`src/rtl/alu_pkg.sv`:
```
// Shared types for the ALU result stage: flag struct, flag bit positions, buffer states.
// Latency: none (type definitions only).
// Backpressure: not applicable.
package alu_pkg;

   // Bit positions of each flag in the packed 4-bit {N,Z,C,V} word.
   localparam int FLAG_N = 3;
   localparam int FLAG_Z = 2;
   localparam int FLAG_C = 1;
   localparam int FLAG_V = 0;

   typedef struct packed {
      logic n;
      logic z;
      logic c;
      logic v;
   } alu_flags_t;

   typedef enum logic [1:0] {
      ST_EMPTY = 2'd0,
      ST_ONE   = 2'd1,
      ST_FULL  = 2'd2
   } state_t;

endpackage

```
`src/rtl/alu_flag_gen.sv`:
```
// Derives {N,Z,C,V} from an upstream ALU/shifter result.
// Latency: combinational.
// Backpressure: none.
// Ports: result_i (N bits), overflow_i, carry_i -> flags_o[3:0] = {N,Z,C,V}.
module alu_flag_gen
   import alu_pkg::*;
#(
   parameter int N = 8
) (
   input  logic [N-1:0] result_i,
   input  logic         overflow_i,
   input  logic         carry_i,
   output logic [3:0]   flags_o
);

   always_comb begin
      flags_o         = '0;
      flags_o[FLAG_N] = result_i[N-1];
      flags_o[FLAG_Z] = (result_i == '0);
      flags_o[FLAG_C] = carry_i;
      flags_o[FLAG_V] = overflow_i;
   end

endmodule

```
`src/rtl/alu_result_stage.sv`:
```
// Two-entry in-order result buffer that attaches {N,Z,C,V} flags at push time.
// Latency: 1 cycle from push to out_valid when empty.
// Backpressure: in_ready drops when both entries are held; outputs hold while out_ready is low.
//
// Ports:
//   clk, rst                      - clock, async active-high reset
//   in_valid/in_ready             - upstream handshake; in_result, in_overflow, in_carry payload
//   out_valid/out_ready           - downstream handshake; out_result, out_flags {N,Z,C,V}
//   clr_sticky, sticky_v          - sticky overflow clear / indicator
// Build option: STICKY_OVF_EN enables the sticky overflow latch; otherwise sticky_v is tied low.
module alu_result_stage
   import alu_pkg::*;
#(
   parameter int N = 8
) (
   input  logic         clk,
   input  logic         rst,
   input  logic         in_valid,
   output logic         in_ready,
   input  logic [N-1:0] in_result,
   input  logic         in_overflow,
   input  logic         in_carry,
   output logic         out_valid,
   input  logic         out_ready,
   output logic [N-1:0] out_result,
   output logic [3:0]   out_flags,
   input  logic         clr_sticky,
   output logic         sticky_v
);

   state_t       state_q, state_d;
   logic [N-1:0] head_res_q, head_res_d;
   logic [N-1:0] tail_res_q, tail_res_d;
   alu_flags_t   head_flg_q, head_flg_d;
   alu_flags_t   tail_flg_q, tail_flg_d;
   logic [3:0]   new_flags_raw;
   alu_flags_t   new_flags;
   logic         push;
   logic         pop;

   alu_flag_gen #(.N(N)) u_flag_gen (
      .result_i   (in_result),
      .overflow_i (in_overflow),
      .carry_i    (in_carry),
      .flags_o    (new_flags_raw)
   );

   assign new_flags = alu_flags_t'(new_flags_raw);

   // Handshake signals come from registered state only, so there is no
   // combinational path from out_ready to in_ready.
   assign in_ready  = (state_q != ST_FULL);
   assign out_valid = (state_q != ST_EMPTY);
   assign push      = in_valid & in_ready;
   assign pop       = out_valid & out_ready;

   // Head is always the entry on the output; tail only exists in FULL.
   always_comb begin
      state_d    = state_q;
      head_res_d = head_res_q;
      head_flg_d = head_flg_q;
      tail_res_d = tail_res_q;
      tail_flg_d = tail_flg_q;
      case (state_q)
         ST_EMPTY: begin
            if (push) begin
               state_d    = ST_ONE;
               head_res_d = in_result;
               head_flg_d = new_flags;
            end
         end
         ST_ONE: begin
            if (push && pop) begin
               // Head leaves and the new result replaces it in the same cycle.
               head_res_d = in_result;
               head_flg_d = new_flags;
            end else if (push) begin
               state_d    = ST_FULL;
               tail_res_d = in_result;
               tail_flg_d = new_flags;
            end else if (pop) begin
               state_d = ST_EMPTY;
            end
         end
         ST_FULL: begin
            if (pop) begin
               state_d    = ST_ONE;
               head_res_d = tail_res_q;
               head_flg_d = tail_flg_q;
            end
         end
         default: state_d = ST_EMPTY;
      endcase
   end

   always_ff @(posedge clk or posedge rst) begin
      if (rst) begin
         state_q    <= ST_EMPTY;
         head_res_q <= '0;
         head_flg_q <= '0;
         tail_res_q <= '0;
         tail_flg_q <= '0;
      end else begin
         state_q    <= state_d;
         head_res_q <= head_res_d;
         head_flg_q <= head_flg_d;
         tail_res_q <= tail_res_d;
         tail_flg_q <= tail_flg_d;
      end
   end

   // Stale head contents are masked so an empty stage always shows zeros.
   assign out_result = out_valid ? head_res_q : '0;
   assign out_flags  = out_valid ? head_flg_q : 4'b0000;

`ifdef STICKY_OVF_EN
   logic sticky_q, sticky_d;

   // A popped overflow wins over a simultaneous clear so no event is lost.
   always_comb begin
      sticky_d = sticky_q;
      if (pop && head_flg_q.v) begin
         sticky_d = 1'b1;
      end else if (clr_sticky) begin
         sticky_d = 1'b0;
      end
   end

   always_ff @(posedge clk or posedge rst) begin
      if (rst) begin
         sticky_q <= 1'b0;
      end else begin
         sticky_q <= sticky_d;
      end
   end

   assign sticky_v = sticky_q;
`else
   logic unused_clr_sticky;
   assign unused_clr_sticky = clr_sticky;
   assign sticky_v          = 1'b0;
`endif

endmodule
```
`config.mk`:
```
export PLATFORM = ihp-sg13g2
export DESIGN_NAME = alu_result_stage
export DESIGN_NICKNAME = d
export VERILOG_FILES = /design/src/rtl/alu_pkg.sv /design/src/rtl/alu_flag_gen.sv /design/src/rtl/alu_result_stage.sv
export SDC_FILE = /design/constraint.sdc
export NUM_CORES = 1
export LEC_CHECK = 0
export BUFFER_PORTS_ARGS = -buffer_cell sg13g2_buf_2
export CORE_UTILIZATION = 45
export DETAILED_ROUTE_END_ITERATION = 16
export PLACE_DENSITY = 0.75
export SLEW_MARGIN = 20
export SYNTH_ARGS = -nofsm -noshare
export SYNTH_HDL_FRONTEND = slang
export SYNTH_SLANG_ARGS = --single-unit
export TNS_END_PERCENT = 20
```
`constraint.sdc`:
```
create_clock -name clk -period 1.2 [get_ports clk]
set_clock_uncertainty 0.15 [all_clocks]
set_input_delay 0.12 -clock clk [delete_from_list [all_inputs] [get_ports clk]]
set_output_delay 0.12 -clock clk [all_outputs]
set_load 0.02 [all_outputs]
```
# Yosys cells after proc, flatten, opt, wreduce, memory -nomap -nowiden
# Cells that the tools add are included.
dict set report word_totals {
  inputBits 15
  out_inout_bits 15
  reg_bits 26
  elab_cells 46
}
dict set report op_classes {
  eq_ne 8
  n_bitwise 3
  n_reduce_logical 8
  muxes 16
}
# operator count
set ops {}
lappend ops {{8-bit two-way mux} 4}
lappend ops {{8-bit case mux with 3 select lines} 1}
lappend ops {{4-bit two-way mux} 4}
lappend ops {{4-bit case mux with 3 select lines} 1}
lappend ops {{2-bit two-way mux} 5}
lappend ops {{2-bit inequality test, second input constant} 5}
lappend ops {{8-bit logical NOT} 1}
lappend ops {{4-bit AND reduction} 2}
lappend ops {{2-bit case mux with 3 select lines} 1}
lappend ops {{3-bit inequality test, second input constant} 1}
lappend ops {{3-bit AND reduction} 1}
lappend ops {{3-bit nonzero test} 1}
lappend ops {{1-bit AND} 2}
lappend ops {{2-bit by 1-bit == test with 1-bit output, second input constant} 1}
lappend ops {{2-bit == test, second input constant} 1}
lappend ops {{2-bit logical NOT} 1}
lappend ops {{2-bit nonzero test} 1}
lappend ops {{1-bit logical AND} 1}
lappend ops {{1-bit inverter} 1}

# Logic depth before layout (Yosys ltp)
# Gate-level depths: netlist of the first run.
dict set report depth {
  depth_word 6
  mapped_depth 5
  depth_no_buf 4
}

# Hierarchy
# A second synthesis of the first run with hierarchy kept.
dict set report hier_totals {
  cells_unflattened 104
  area_unflattened_um2 2360.5
}
# mod seq_area_each_um2 cells_per_inst instances area_each_um2
set by_module_without_submodules {}
lappend by_module_without_submodules {alu_result_stage 1273.7 98 1 2286.1}
lappend by_module_without_submodules {alu_flag_gen 0.0 6 1 74.4}

# Least setup slack after synthesis of the first run
# OpenSTA, ideal clock, no wires.
dict set report synth_path {
  path_kind {register to register}
  from {register state_q[1]}
  to {register head_flg_q[3] (netlist name)}
  slack_ns 0.213
  required_ns 0.928
  setup_ns 0.122
  synth_period_minus_slack_ns 0.987
  path_stages_with_launch 6
  n_path_buf 1
  t_arrival_ns 0.715
  path_cell_list {dfrbpq_1 nor2b_1 inv_1 buf_2 a21oi_1 o21ai_1}
}
dict set report synth_via {
  elab_chain_len 5
  elab_cells_between_ends 14
  classes_between {eq/ne (6); mux (1); bitwise (2); reduce/logical (5)}
}
# item line_no
set synth_lines {}
lappend synth_lines {{from (decl)} alu_result_stage.sv:31} ;# state_t state_q, state_d;
lappend synth_lines {{from (signal assigned)} alu_result_stage.sv:104} ;# state_q <= state_d;
lappend synth_lines {{2-bit inequality test *} alu_result_stage.sv:52} ;# assign in_ready = (state_q != ST_FULL);
lappend synth_lines {{net in_ready} alu_result_stage.sv:19} ;# output logic in_ready,
lappend synth_lines {{1-bit AND *} alu_result_stage.sv:54} ;# assign push = in_valid & in_ready;
lappend synth_lines {{1-bit logical AND} alu_result_stage.sv:73} ;# if (push && pop) begin
lappend synth_lines {{2-bit inequality test (no source line)} --}
lappend synth_lines {{4-bit AND reduction (no source line) *} --}
lappend synth_lines {{to (signal assigned)} alu_result_stage.sv:106} ;# head_flg_q <= head_flg_d;
lappend synth_lines {{to (decl)} alu_result_stage.sv:34} ;# alu_flags_t head_flg_q, head_flg_d;
# The timed path passes the listed nets; every way through them passes the cells marked *.
# A chain may end at the register's enable or synchronous reset.

# Worst setup path in the final report of the first run
dict set report layout_path {
  from {register state_q[1]}
  to {output port in_ready}
}
dict set report layout_via {
  elab_chain_len 1
}
# item line_no
set layout_lines {}
lappend layout_lines {{2-bit inequality test} alu_result_stage.sv:52}
lappend layout_lines {{to (decl)} alu_result_stage.sv:19}
# Every way passes these cells.

==> results of run 1 <==
stage by stage:
| step | worst slack (ps) | total power, mW | cells | util [%] | hold slack, ps |
|---|---|---|---|---|---|
| 6_report | 73.2 | 2.24 | 168 | 60.2 | 8.39 |
| 3_5_place_dp | 96.9 | 1.99 | 152 | 54.7 | 123 |
| 5_1_grt | 2.82 | 2.34 | 168 | 60.2 | 0.513 |
| 2_1_floorplan | 213 | 1.82 | 120 | - | 25.9 |
| 3_3_place_gp | 121 | 1.96 | 152 | 54.7 | 113 |
| 4_1_cts | 4.42 | 2.25 | 168 | 60.0 | 7.61 |
per-layer routing:
metal	up-vias	track usage [%]	share of wire (%)
Metal3	10	7.47	42
Metal1	513	-	-
Metal4	0	0	0.76
Metal2	418	13.9	58
Metal5	-	0	0
placed cells by master, fill, tap and decap left out, drive strengths merged:
master,count
mux2,10
buf,45
o21ai,13
nand3,1
dlygate4sd3,11
nand2b,3
and2,10
nand2,13
a22oi,2
nor4,2
dfrbpq,24
nor2b,13
a21oi,13
inv,4
tielo,1
nor2,3
final cells by class:
| type | instances | area [um2] |
|---|---|---|
| tie cells | 1 | 7.26 |
| flip-flops and latches | 24 | 1180 |
| fillers | 235 | 1750 |
| inverters | 4 | 21.8 |
| repair buffers | 51 | 555 |
| clock buffers | 5 | 45.4 |
| multi-input cells | 83 | 847 |
worst max-delay path: cells and delay by family (launching register included):
family                 cells  cell delay, ps
buffers and inverters      3             270
AND/OR/NAND/NOR            1             150
flip-flops                 1             240
flip-flops by register name, summed over array words and instances, names as in the netlist:
name        count
head_flg_q      4
tail_flg_q      4
tail_res_q      7
head_res_q      7
state_q         2
power by group:
part | switching (mW) | internal (mW)
combinational | 0.248 | 0.271
clock | 0.162 | 0.0836
sequential | 0.0837 | 1.40
cell families after synthesis:
kind of cell / synth area share, %
simple gates: 18.7
compound gates: 12.0
flops: 54.8
buf+inv: 5.75
mux: 8.45
other cells: 0.338
how the worst max path moves through the flow:
stage,start,endpoint,slack [ps],cells past startpoint
floorplan,state_q[1],head_flg_q[3],210,5
global placement,state_q[1],head_res_q[0],120,5
detailed placement,state_q[1],head_res_q[3],100,5
CTS,state_q[1],in_ready,4,4
global route,state_q[1],in_ready,3,4
finish,state_q[1],in_ready,70,4
repair_timing:
item	CTS	global route
hold buffers	11	0
pin swaps	0	0
resized for setup	4	3
endpoints found under the setup margin	9	9
hold endpoints to repair	17	0
==> reports/qor.csv, run 1 <==
stage;metric;value;unit
timing;Final min period;1130;ps
final_layout;share of cells above drive strength 1;27.4;%
critical_path;reg-to-reg endpoint;head_res_q[3];
timing;final setup violation count;0;
routing;vias post-DR;941;
routing;vias per cell;5.60;
timing;Final Hold Vio Count;0;
routing;WL Metal2;2200;um
floorplan;area of the core;0.00441;mm2
place;Port Buf Inserts;27;
timing;Slew Limit Headroom;90.5;%
timing;period utilization;93.9;%
final_layout;post-route cell area;0.00266;mm2
floorplan;Starting Density;48.7;%
synth;Synth Warn #;1;
critical_path;Critical Path Fanout Max;8;
final_layout;number of diodes;0;
cts;H-tree depth;2;
cts;Clock Latency Late Sink;210;ps
timing;measured slew at the worst slew-check pin;239;ps
place;gpl congestion;0.476;
floorplan;full die area;0.0108;mm2
cts;Num CTS Buffers;5;
cts;CTS tree;built;
critical_path;Worst setup SP type;flip-flop;
cts;CTS clk-pin slew, worst paths;70;ps
routing;post-route ant nets;0;
pwr;leak pwr;128;nW
critical_path;crit end category;output pin;
final_layout;Area growth syn-to-layout;23.8;%
synth;Distinct cells, synth;21;
routing;DR DRC count;0;
floorplan;Die Y;104;um
grt;initial antenna violation count;0;
cts;CTS Sinks;24;
synth;register area share after synthesis;54.8;%
synth;share of the synthesized area in the top cell type;54.8;%
synth;most frequent cell after synthesis;dfrbpq_1;
cts;Clock Tree Root;buf_2;
floorplan;io pins;30;
synth;largest area contributor in the netlist;dfrbpq_1;
timing;unrepaired setup endpoints after global routing;false;
timing;max-fanout violation count;0;
floorplan;tapcells inserted;0;
cts;post-CTS setup buffer count;0;
routing;wire length on Metal3;1590;um
grt;GRT overflow;0;
run;max cap viols;0;
floorplan;num rows;17;
grt;wire length of the first global-routing pass;6080;um
routing;drt wl/cell;22.7;um
critical_path;R2R setup slack;110;ps
synth;syn_nets;135;
grt;largest net degree at the start of global routing;9;
pwr;Peak VDD IR;3.18;mV
timing;max-slew violations;0;
timing;setup TNS;0;ps
critical_path;CP max-delay cell;dfrbpq_2;
floorplan;die width;104;um
final_layout;NumNets Final;185;
critical_path;CP Class;reg2out;
synth;Mapped Area;0.00215;mm2
synth;Syn Inst Count;120;
grt;total track usage;5.14;%
critical_path;R2R Path Start;state_q[0];
synth;register bit total from synthesis;24;
synth;Synth area leaders;dfrbpq_1, mux2_1, a21oi_1, o21ai_1, nor2b_1;
place;cell area after placement;0.00241;mm2
pwr;PwrDens;845;mW/mm2
synth;Syn Area/Cell;17.9;um2
timing;max frequency;0.887;GHz
critical_path;R2R depth;6;
routing;DRT Wirelength;3820;um
worst_hold_path;Hold WC Path Type;in2async;
cts;clk buf depth;2;
critical_path;crit path cell chain;nor2b_2 > inv_1 > buf_4 > buf_2;
critical_path;CP max stage delay;240;ps
routing;Metal4 routed WL;29;um
routing;Iter 0 DRT Violations;63;
critical_path;arrival time worst endpoint;860;ps
place;dpl hpwl;2960;um
routing;TritonRoute pass-1 iters;4;
critical_path;Worst EP required;930;ps
synth;Commonest cells post-synth;dfrbpq_1, a21oi_1, o21ai_1;
synth;main flop type after synthesis;dfrbpq_1;
run_status;status;complete, no violations;
grt;number of global-route vias before repair;986;
Note: power is estimated with default switching activity, not from simulation.
==> run 2: changes to the inputs <==
--- a/config.mk
+++ b/config.mk
@@ -6,9 +6,11 @@
 export NUM_CORES = 1
 export LEC_CHECK = 0
 export BUFFER_PORTS_ARGS = -buffer_cell sg13g2_buf_2
-export CORE_UTILIZATION = 45
+export CELL_PAD_IN_SITES_DETAIL_PLACEMENT = 1
+export CELL_PAD_IN_SITES_GLOBAL_PLACEMENT = 1
+export CORE_UTILIZATION = 42
 export DETAILED_ROUTE_END_ITERATION = 16
-export PLACE_DENSITY = 0.75
+export PLACE_DENSITY = 0.85
 export SLEW_MARGIN = 20
 export SYNTH_ARGS = -nofsm -noshare
 export SYNTH_HDL_FRONTEND = slang
==> run 2 against run 1 <==
  * Global-route usage increased by 0.50 points
  * Worst setup slack got worse by 38 ps
  * Final area increased by 2.0%
  * First-iteration DRC count decreased by 25%
  * Clock power increased by 29%
  * Largest cell class unchanged
==> reports/qor.csv, run 2 (synthesized netlist as in run 1, its figures left out) <==
stage;metric;value;unit;change
final_layout;number of diodes;0;;unchanged
floorplan;Starting Density;44.4;%;-4.3 points
critical_path;Worst setup SP type;primary input;;
routing;DR DRC count;0;;unchanged
grt;wire length of the first global-routing pass;6710;um;+10%
pwr;total chip power;2.35;mW;+4.5%
timing;max-fanout violation count;0;;unchanged
floorplan;tapcells inserted;0;;unchanged
worst_hold_path;Hold WC Path Type;in2reg;;
critical_path;R2R setup slack;80;ps;-30 ps
cts;clk buf depth;2;;unchanged
final_layout;Area growth syn-to-layout;26.3;%;
timing;Final min period;1160;ps;+37.7 ps
final_layout;fin util;56.1;%;-4.1 points
worst_hold_path;Hold Path Depth;2;;
critical_path;Critical Path Fanout Max;3;;-5
floorplan;die width;106;um;+2.3%
critical_path;CP Launch Point;in_result[5];;
floorplan;io pins;30;;unchanged
grt;initial antenna violation count;0;;unchanged
timing;Final Hold Vio Count;0;;unchanged
critical_path;R2R depth;5;;-1
final_layout;leading cell type in the layout, fill and taps excluded;buf_2;;
routing;Iter 0 DRT Violations;47;;-25%
grt;largest net degree at the start of global routing;9;;unchanged
worst_hold_path;Hold Crit Endpoint;tail_res_q[2];;
cts;H-tree depth;2;;unchanged
final_layout;share of cells above drive strength 1;25.9;%;-1.5 points
floorplan;num rows;18;;+1
final_layout;top flop regs;head_res_q: 7 flops, tail_res_q: 7 flops;;
place;gpl congestion;0.478;;+0.40%
timing;max-slew violations;0;;unchanged
worst_hold_path;hold wc startpoint;in_result[2];;
grt;GRT overflow;0;;unchanged
place;total placed cells including tap cells;156;;+2.6%
timing;setup slack after layout;35.5;ps;-37.7 ps
place;cell area after placement;0.00242;mm2;+0.45%
routing;TritonRoute pass-1 iters;3;;-1
run_status;status;complete, no violations;;
cts;CTS Sinks;24;;unchanged
place;Place WS;-10.7;ps;-108 ps
pwr;Peak VDD IR;3.55;mV;+12%
cts;Clock Latency Late Sink;190;ps;-20 ps
cts;Num CTS Buffers;5;;unchanged
grt;total track usage;5.64;%;+0.50 points
cts;CTS tree;built;;
grt;number of global-route vias before repair;1081;;+9.6%
pwr;PwrDens;866;mW/mm2;+2.4%
routing;vias per cell;5.82;;+3.8%
timing;max frequency;0.859;GHz;-3.2%
critical_path;Worst EP required;1110;ps;+180 ps
timing;Slew Limit Headroom;90.0;%;-0.51 points
timing;hold_ws;5.76;ps;-2.63 ps
critical_path;arrival time worst endpoint;1070;ps;+210 ps
routing;post-route ant nets;0;;unchanged
critical_path;reg-to-reg endpoint;head_res_q[5];;
routing;drt wl/cell;25.1;um;+11%
cts;CTS clk-pin slew, worst paths;40;ps;-30 ps
floorplan;full die area;0.0113;mm2;+4.7%
place;dpl hpwl;3170;um;+6.9%
final_layout;NumNets Final;191;;+3.2%
place;Port Buf Inserts;27;;unchanged
timing;measured slew at the worst slew-check pin;252;ps;+12.7 ps
timing;period utilization;97.0;%;+3.1 points
critical_path;crit end category;flip-flop;;
routing;vias post-DR;1012;;+7.5%
final_layout;post-route cell area;0.00271;mm2;+2.0%
floorplan;Die Y;106;um;+2.3%
timing;setup TNS;0;ps;unchanged
routing;DRT Wirelength;4380;um;+15%
cts;Clock Tree Root;buf_4;;
floorplan;area of the core;0.00483;mm2;+9.6%
timing;final setup violation count;0;;unchanged
critical_path;R2R Path Start;state_q[1];;
critical_path;CP Class;in2reg;;
final_layout;final std cells w/o fill;174;;+3.6%
pwr;leak pwr;131;nW;+2.6%
run;max cap viols;0;;unchanged
final_layout;most frequent cells in the layout;buf_2, dfrbpq_1, buf_1;;
-- run 2: where the power goes --
part | total, mW | switching [mW] | internal (mW)
logic | 0.540 | 0.263 | 0.277
clock network | 0.317 | 0.164 | 0.154
registers | 1.49 | 0.0858 | 1.40
total | 2.35 | 0.513 | 1.83
-- run 2: routing by layer --
metal / routed length (um) / GRT usage (%) / share of wire [%]
Metal2: 2490 / 14.5 / 57
Metal3: 1820 / 8.73 / 42
Metal4: 67 / 0 / 1.5
Metal5: 0 / 0 / 0
-- run 2: cell type report --
cell class,count,area [um2]
timing repair buffer,57,582
multi-input combinational,83,847
clock buffer,5,72.6
sequential,24,1180
fill,329,2120
inverter,4,21.8
tie,1,7.26
-- run 2: critical path: stages --
cell and delay [ps]:
dlygate4sd3_1 360, buf_2 90, nor4_1 250, nand2_1 130, o21ai_1 120
-- run 2: how the worst max path moves through the flow --
| stage | end | cells past startpoint |
|---|---|---|
| 2_1_floorplan | head_flg_q[3] | 5 |
| 6_report | tail_flg_q[2] | 5 |
| 3_5_place_dp | head_res_q[5] | 6 |
| 4_1_cts | in_ready | 4 |
| 5_1_grt | in_ready | 4 |
| 3_3_place_gp | head_res_q[5] | 6 |
-- run 2: what timing repair did --
item                                    CTS  global route
endpoints found under the setup margin   11            16
hold buffers                             10             0
gates cloned                              0             0
gates resized for setup                   3             3
setup buffers                             1             2
hold endpoints to repair                 12             0
pin swaps                                 1             0
==> run 3: changes to the inputs <==
--- a/config.mk
+++ b/config.mk
@@ -10,7 +10,7 @@
 export CELL_PAD_IN_SITES_GLOBAL_PLACEMENT = 1
 export CORE_UTILIZATION = 42
 export DETAILED_ROUTE_END_ITERATION = 16
-export PLACE_DENSITY = 0.85
+export PLACE_DENSITY = 0.79
 export SLEW_MARGIN = 20
 export SYNTH_ARGS = -nofsm -noshare
 export SYNTH_HDL_FRONTEND = slang
==> constraint.sdc (replaced) <==
create_clock -name clk -period 1.14 [get_ports clk]
set_clock_uncertainty 0.15 [all_clocks]
set_input_delay 0.114 -clock clk [delete_from_list [all_inputs] [get_ports clk]]
set_output_delay 0.114 -clock clk [all_outputs]
set_load 0.02 [all_outputs]
==> run 3 against run 2 <==
  * Sequential power is 5% higher
  * Sequential cell count unchanged
  * Count of clock-buffer cells in the layout unchanged
  * Combinational power up 4.1%
  * Worst setup slack gained 51 ps
  * Wire length fell by 9.7%
  * Die area stayed put
  * Via count decreased by 5.0%
  * Critical path depth is 1 lower
  * Global-route usage is 0.32 points lower
  * Largest cell class unchanged
==> reports/qor.csv, run 3 (synthesized netlist as in run 1, its figures left out) <==
stage;metric;value;unit;change
final_layout;Filler Cell Count;330;;+0.30%
timing;Slew Limit Headroom;90.8;%;+0.85 points
timing;max-fanout violation count;0;;unchanged
routing;vias post-DR;961;;-5.0%
timing;Final min period;1050;ps;
place;Port Buf Inserts;27;;unchanged
critical_path;CP Class;reg2out;;
worst_hold_path;Hold Path Depth;3;;+1
routing;TritonRoute pass-1 iters;4;;+1
timing;final setup violation count;0;;unchanged
cts;Clock Tree Root;buf_4;;
worst_hold_path;Hold Crit Endpoint;state_q[0];;
timing;measured slew at the worst slew-check pin;231;ps;-21.3 ps
critical_path;Worst setup SP type;flip-flop;;
critical_path;Worst EP required;880;ps;-230 ps
pwr;total chip power;2.45;mW;+4.4%
routing;post-route ant nets;0;;unchanged
place;dpl hpwl;2990;um;-5.5%
critical_path;R2R depth;6;;+1
timing;setup TNS;0;ps;unchanged
place;cell area after placement;0.00242;mm2;about the same
routing;DRT Wirelength;3950;um;-9.7%
routing;drt wl/cell;22.7;um;-9.7%
timing;max frequency;0.950;GHz;
critical_path;Critical Path Fanout Max;8;;+5
critical_path;CP bufs+invs;3;;+1
floorplan;tapcells inserted;0;;unchanged
grt;GRT overflow;0;;unchanged
pwr;Peak VDD IR;7.50;mV;+110%
final_layout;post-route cell area;0.00275;mm2;+1.4%
cts;Num CTS Buffers;5;;unchanged
grt;number of global-route vias before repair;1091;;+0.93%
critical_path;arrival time worst endpoint;790;ps;-280 ps
worst_hold_path;Hold WC Path Type;in2reg;;
run_status;status;complete, no violations;;
final_layout;Area growth syn-to-layout;28.1;%;
timing;Final Hold Vio Count;0;;unchanged
critical_path;CP max-delay cell;dfrbpq_2;;
grt;initial antenna violation count;0;;unchanged
critical_path;crit end category;output pin;;
critical_path;reg-to-reg endpoint;head_res_q[2];;
floorplan;Die Y;106;um;unchanged
critical_path;CP delay by family, top;buffers and inverters;;
cts;CTS tree;built;;
floorplan;io pins;30;;unchanged
place;gpl congestion;0.475;;-0.67%
cts;H-tree depth;2;;unchanged
final_layout;share of cells above drive strength 1;27.6;%;+1.7 points
floorplan;full die area;0.0113;mm2;unchanged
cts;Clock Latency Late Sink;190;ps;about the same
routing;DR DRC count;0;;unchanged
cts;CTS clk-pin slew, worst paths;40;ps;about the same
critical_path;crit path cell chain;nor2b_2 > inv_1 > buf_4 > buf_2;;
pwr;leak pwr;129;nW;-1.9%
grt;total track usage;5.32;%;-0.32 points
critical_path;R2R Path Start;state_q[0];;
critical_path;CP Depth;4;;-1
critical_path;R2R setup slack;90;ps;about the same
routing;Iter 0 DRT Violations;41;;-13%
critical_path;CP Launch Point;state_q[1];;
run;max cap viols;0;;unchanged
critical_path;CP max stage delay;220;ps;-140 ps
timing;hold_ws;11.9;ps;+6.12 ps
pwr;PwrDens;891;mW/mm2;+3.0%
cts;clk buf depth;2;;unchanged
final_layout;most frequent cells in the layout;buf_2, dfrbpq_1, a21oi_1, o21ai_1, buf_1;;
timing;max-slew violations;0;;unchanged
worst_hold_path;hold wc startpoint;out_ready;;
floorplan;area of the core;0.00483;mm2;unchanged
final_layout;leading cell type in the layout, fill and taps excluded;buf_2;;
final_layout;top flop regs;head_res_q: 7 flops, tail_res_q: 7 flops;;
grt;largest net degree at the start of global routing;9;;unchanged
timing;period utilization;92.4;%;
cts;CTS Sinks;24;;unchanged
routing;vias per cell;5.52;;-5.0%
floorplan;Starting Density;44.4;%;unchanged
floorplan;num rows;18;;unchanged
final_layout;number of diodes;0;;unchanged
final_layout;NumNets Final;191;;unchanged
floorplan;die width;106;um;unchanged
final_layout;fin util;56.9;%;+0.79 points
grt;wire length of the first global-routing pass;6490;um;-3.2%
==> run 3: cell type report <==
type | instances | area, um2 | area share [%]
flip-flops and latches | 24 | 1180 | 42.9
multi-input cells | 83 | 869 | 31.6
tie cells | 1 | 7.26 | 0.264
clock buffers | 5 | 72.6 | 2.64
repair buffers | 57 | 599 | 21.8
inverters | 4 | 21.8 | 0.792
==> run 3: power breakdown <==
group          internal (mW)  switching [mW]
Clock                  0.161           0.166
Combinational          0.296           0.266
Sequential              1.48          0.0832
Total                   1.94           0.514
==> run 3: per-stage QoR <==
stage | worst slack (ps) | std cells
floorplan | 153 | 120
finish | 86.9 | 174
global route | -0.593 | 174
CTS | -1.43 | 170
detailed placement | 41.4 | 154
global placement | 91.0 | 154
==> run 3: how the worst max path moves through the flow <==
stage	endpoint	slack, ps
after floorplan	head_flg_q[3]	150
after global placement	head_res_q[1]	90
after detailed placement	head_res_q[3]	40
after CTS	in_ready	-1
after global routing	head_res_q[3]	-0.6
final	in_ready	90
==> run 3: tightest hold or removal path: stages <==
cell and delay, ps:
buf_2 70, a21oi_1 80, o21ai_1 50
==> run 3: repair_timing <==
item	4_1_cts	5_1_grt
hold buffers	11	0
gates cloned	0	0
resized for setup	4	6
setup endpoints to repair	9	28
hold endpoints to repair	14	0
setup buffers	0	4
pin swaps	0	1
==> run 3: per-layer routing <==
| metal | global-route usage (%) | wire length (um) |
|---|---|---|
| Metal2 | 14.1 | 2230 |
| Metal4 | 0 | 2 |
| Metal3 | 7.94 | 1720 |
| Metal5 | 0 | 0 |
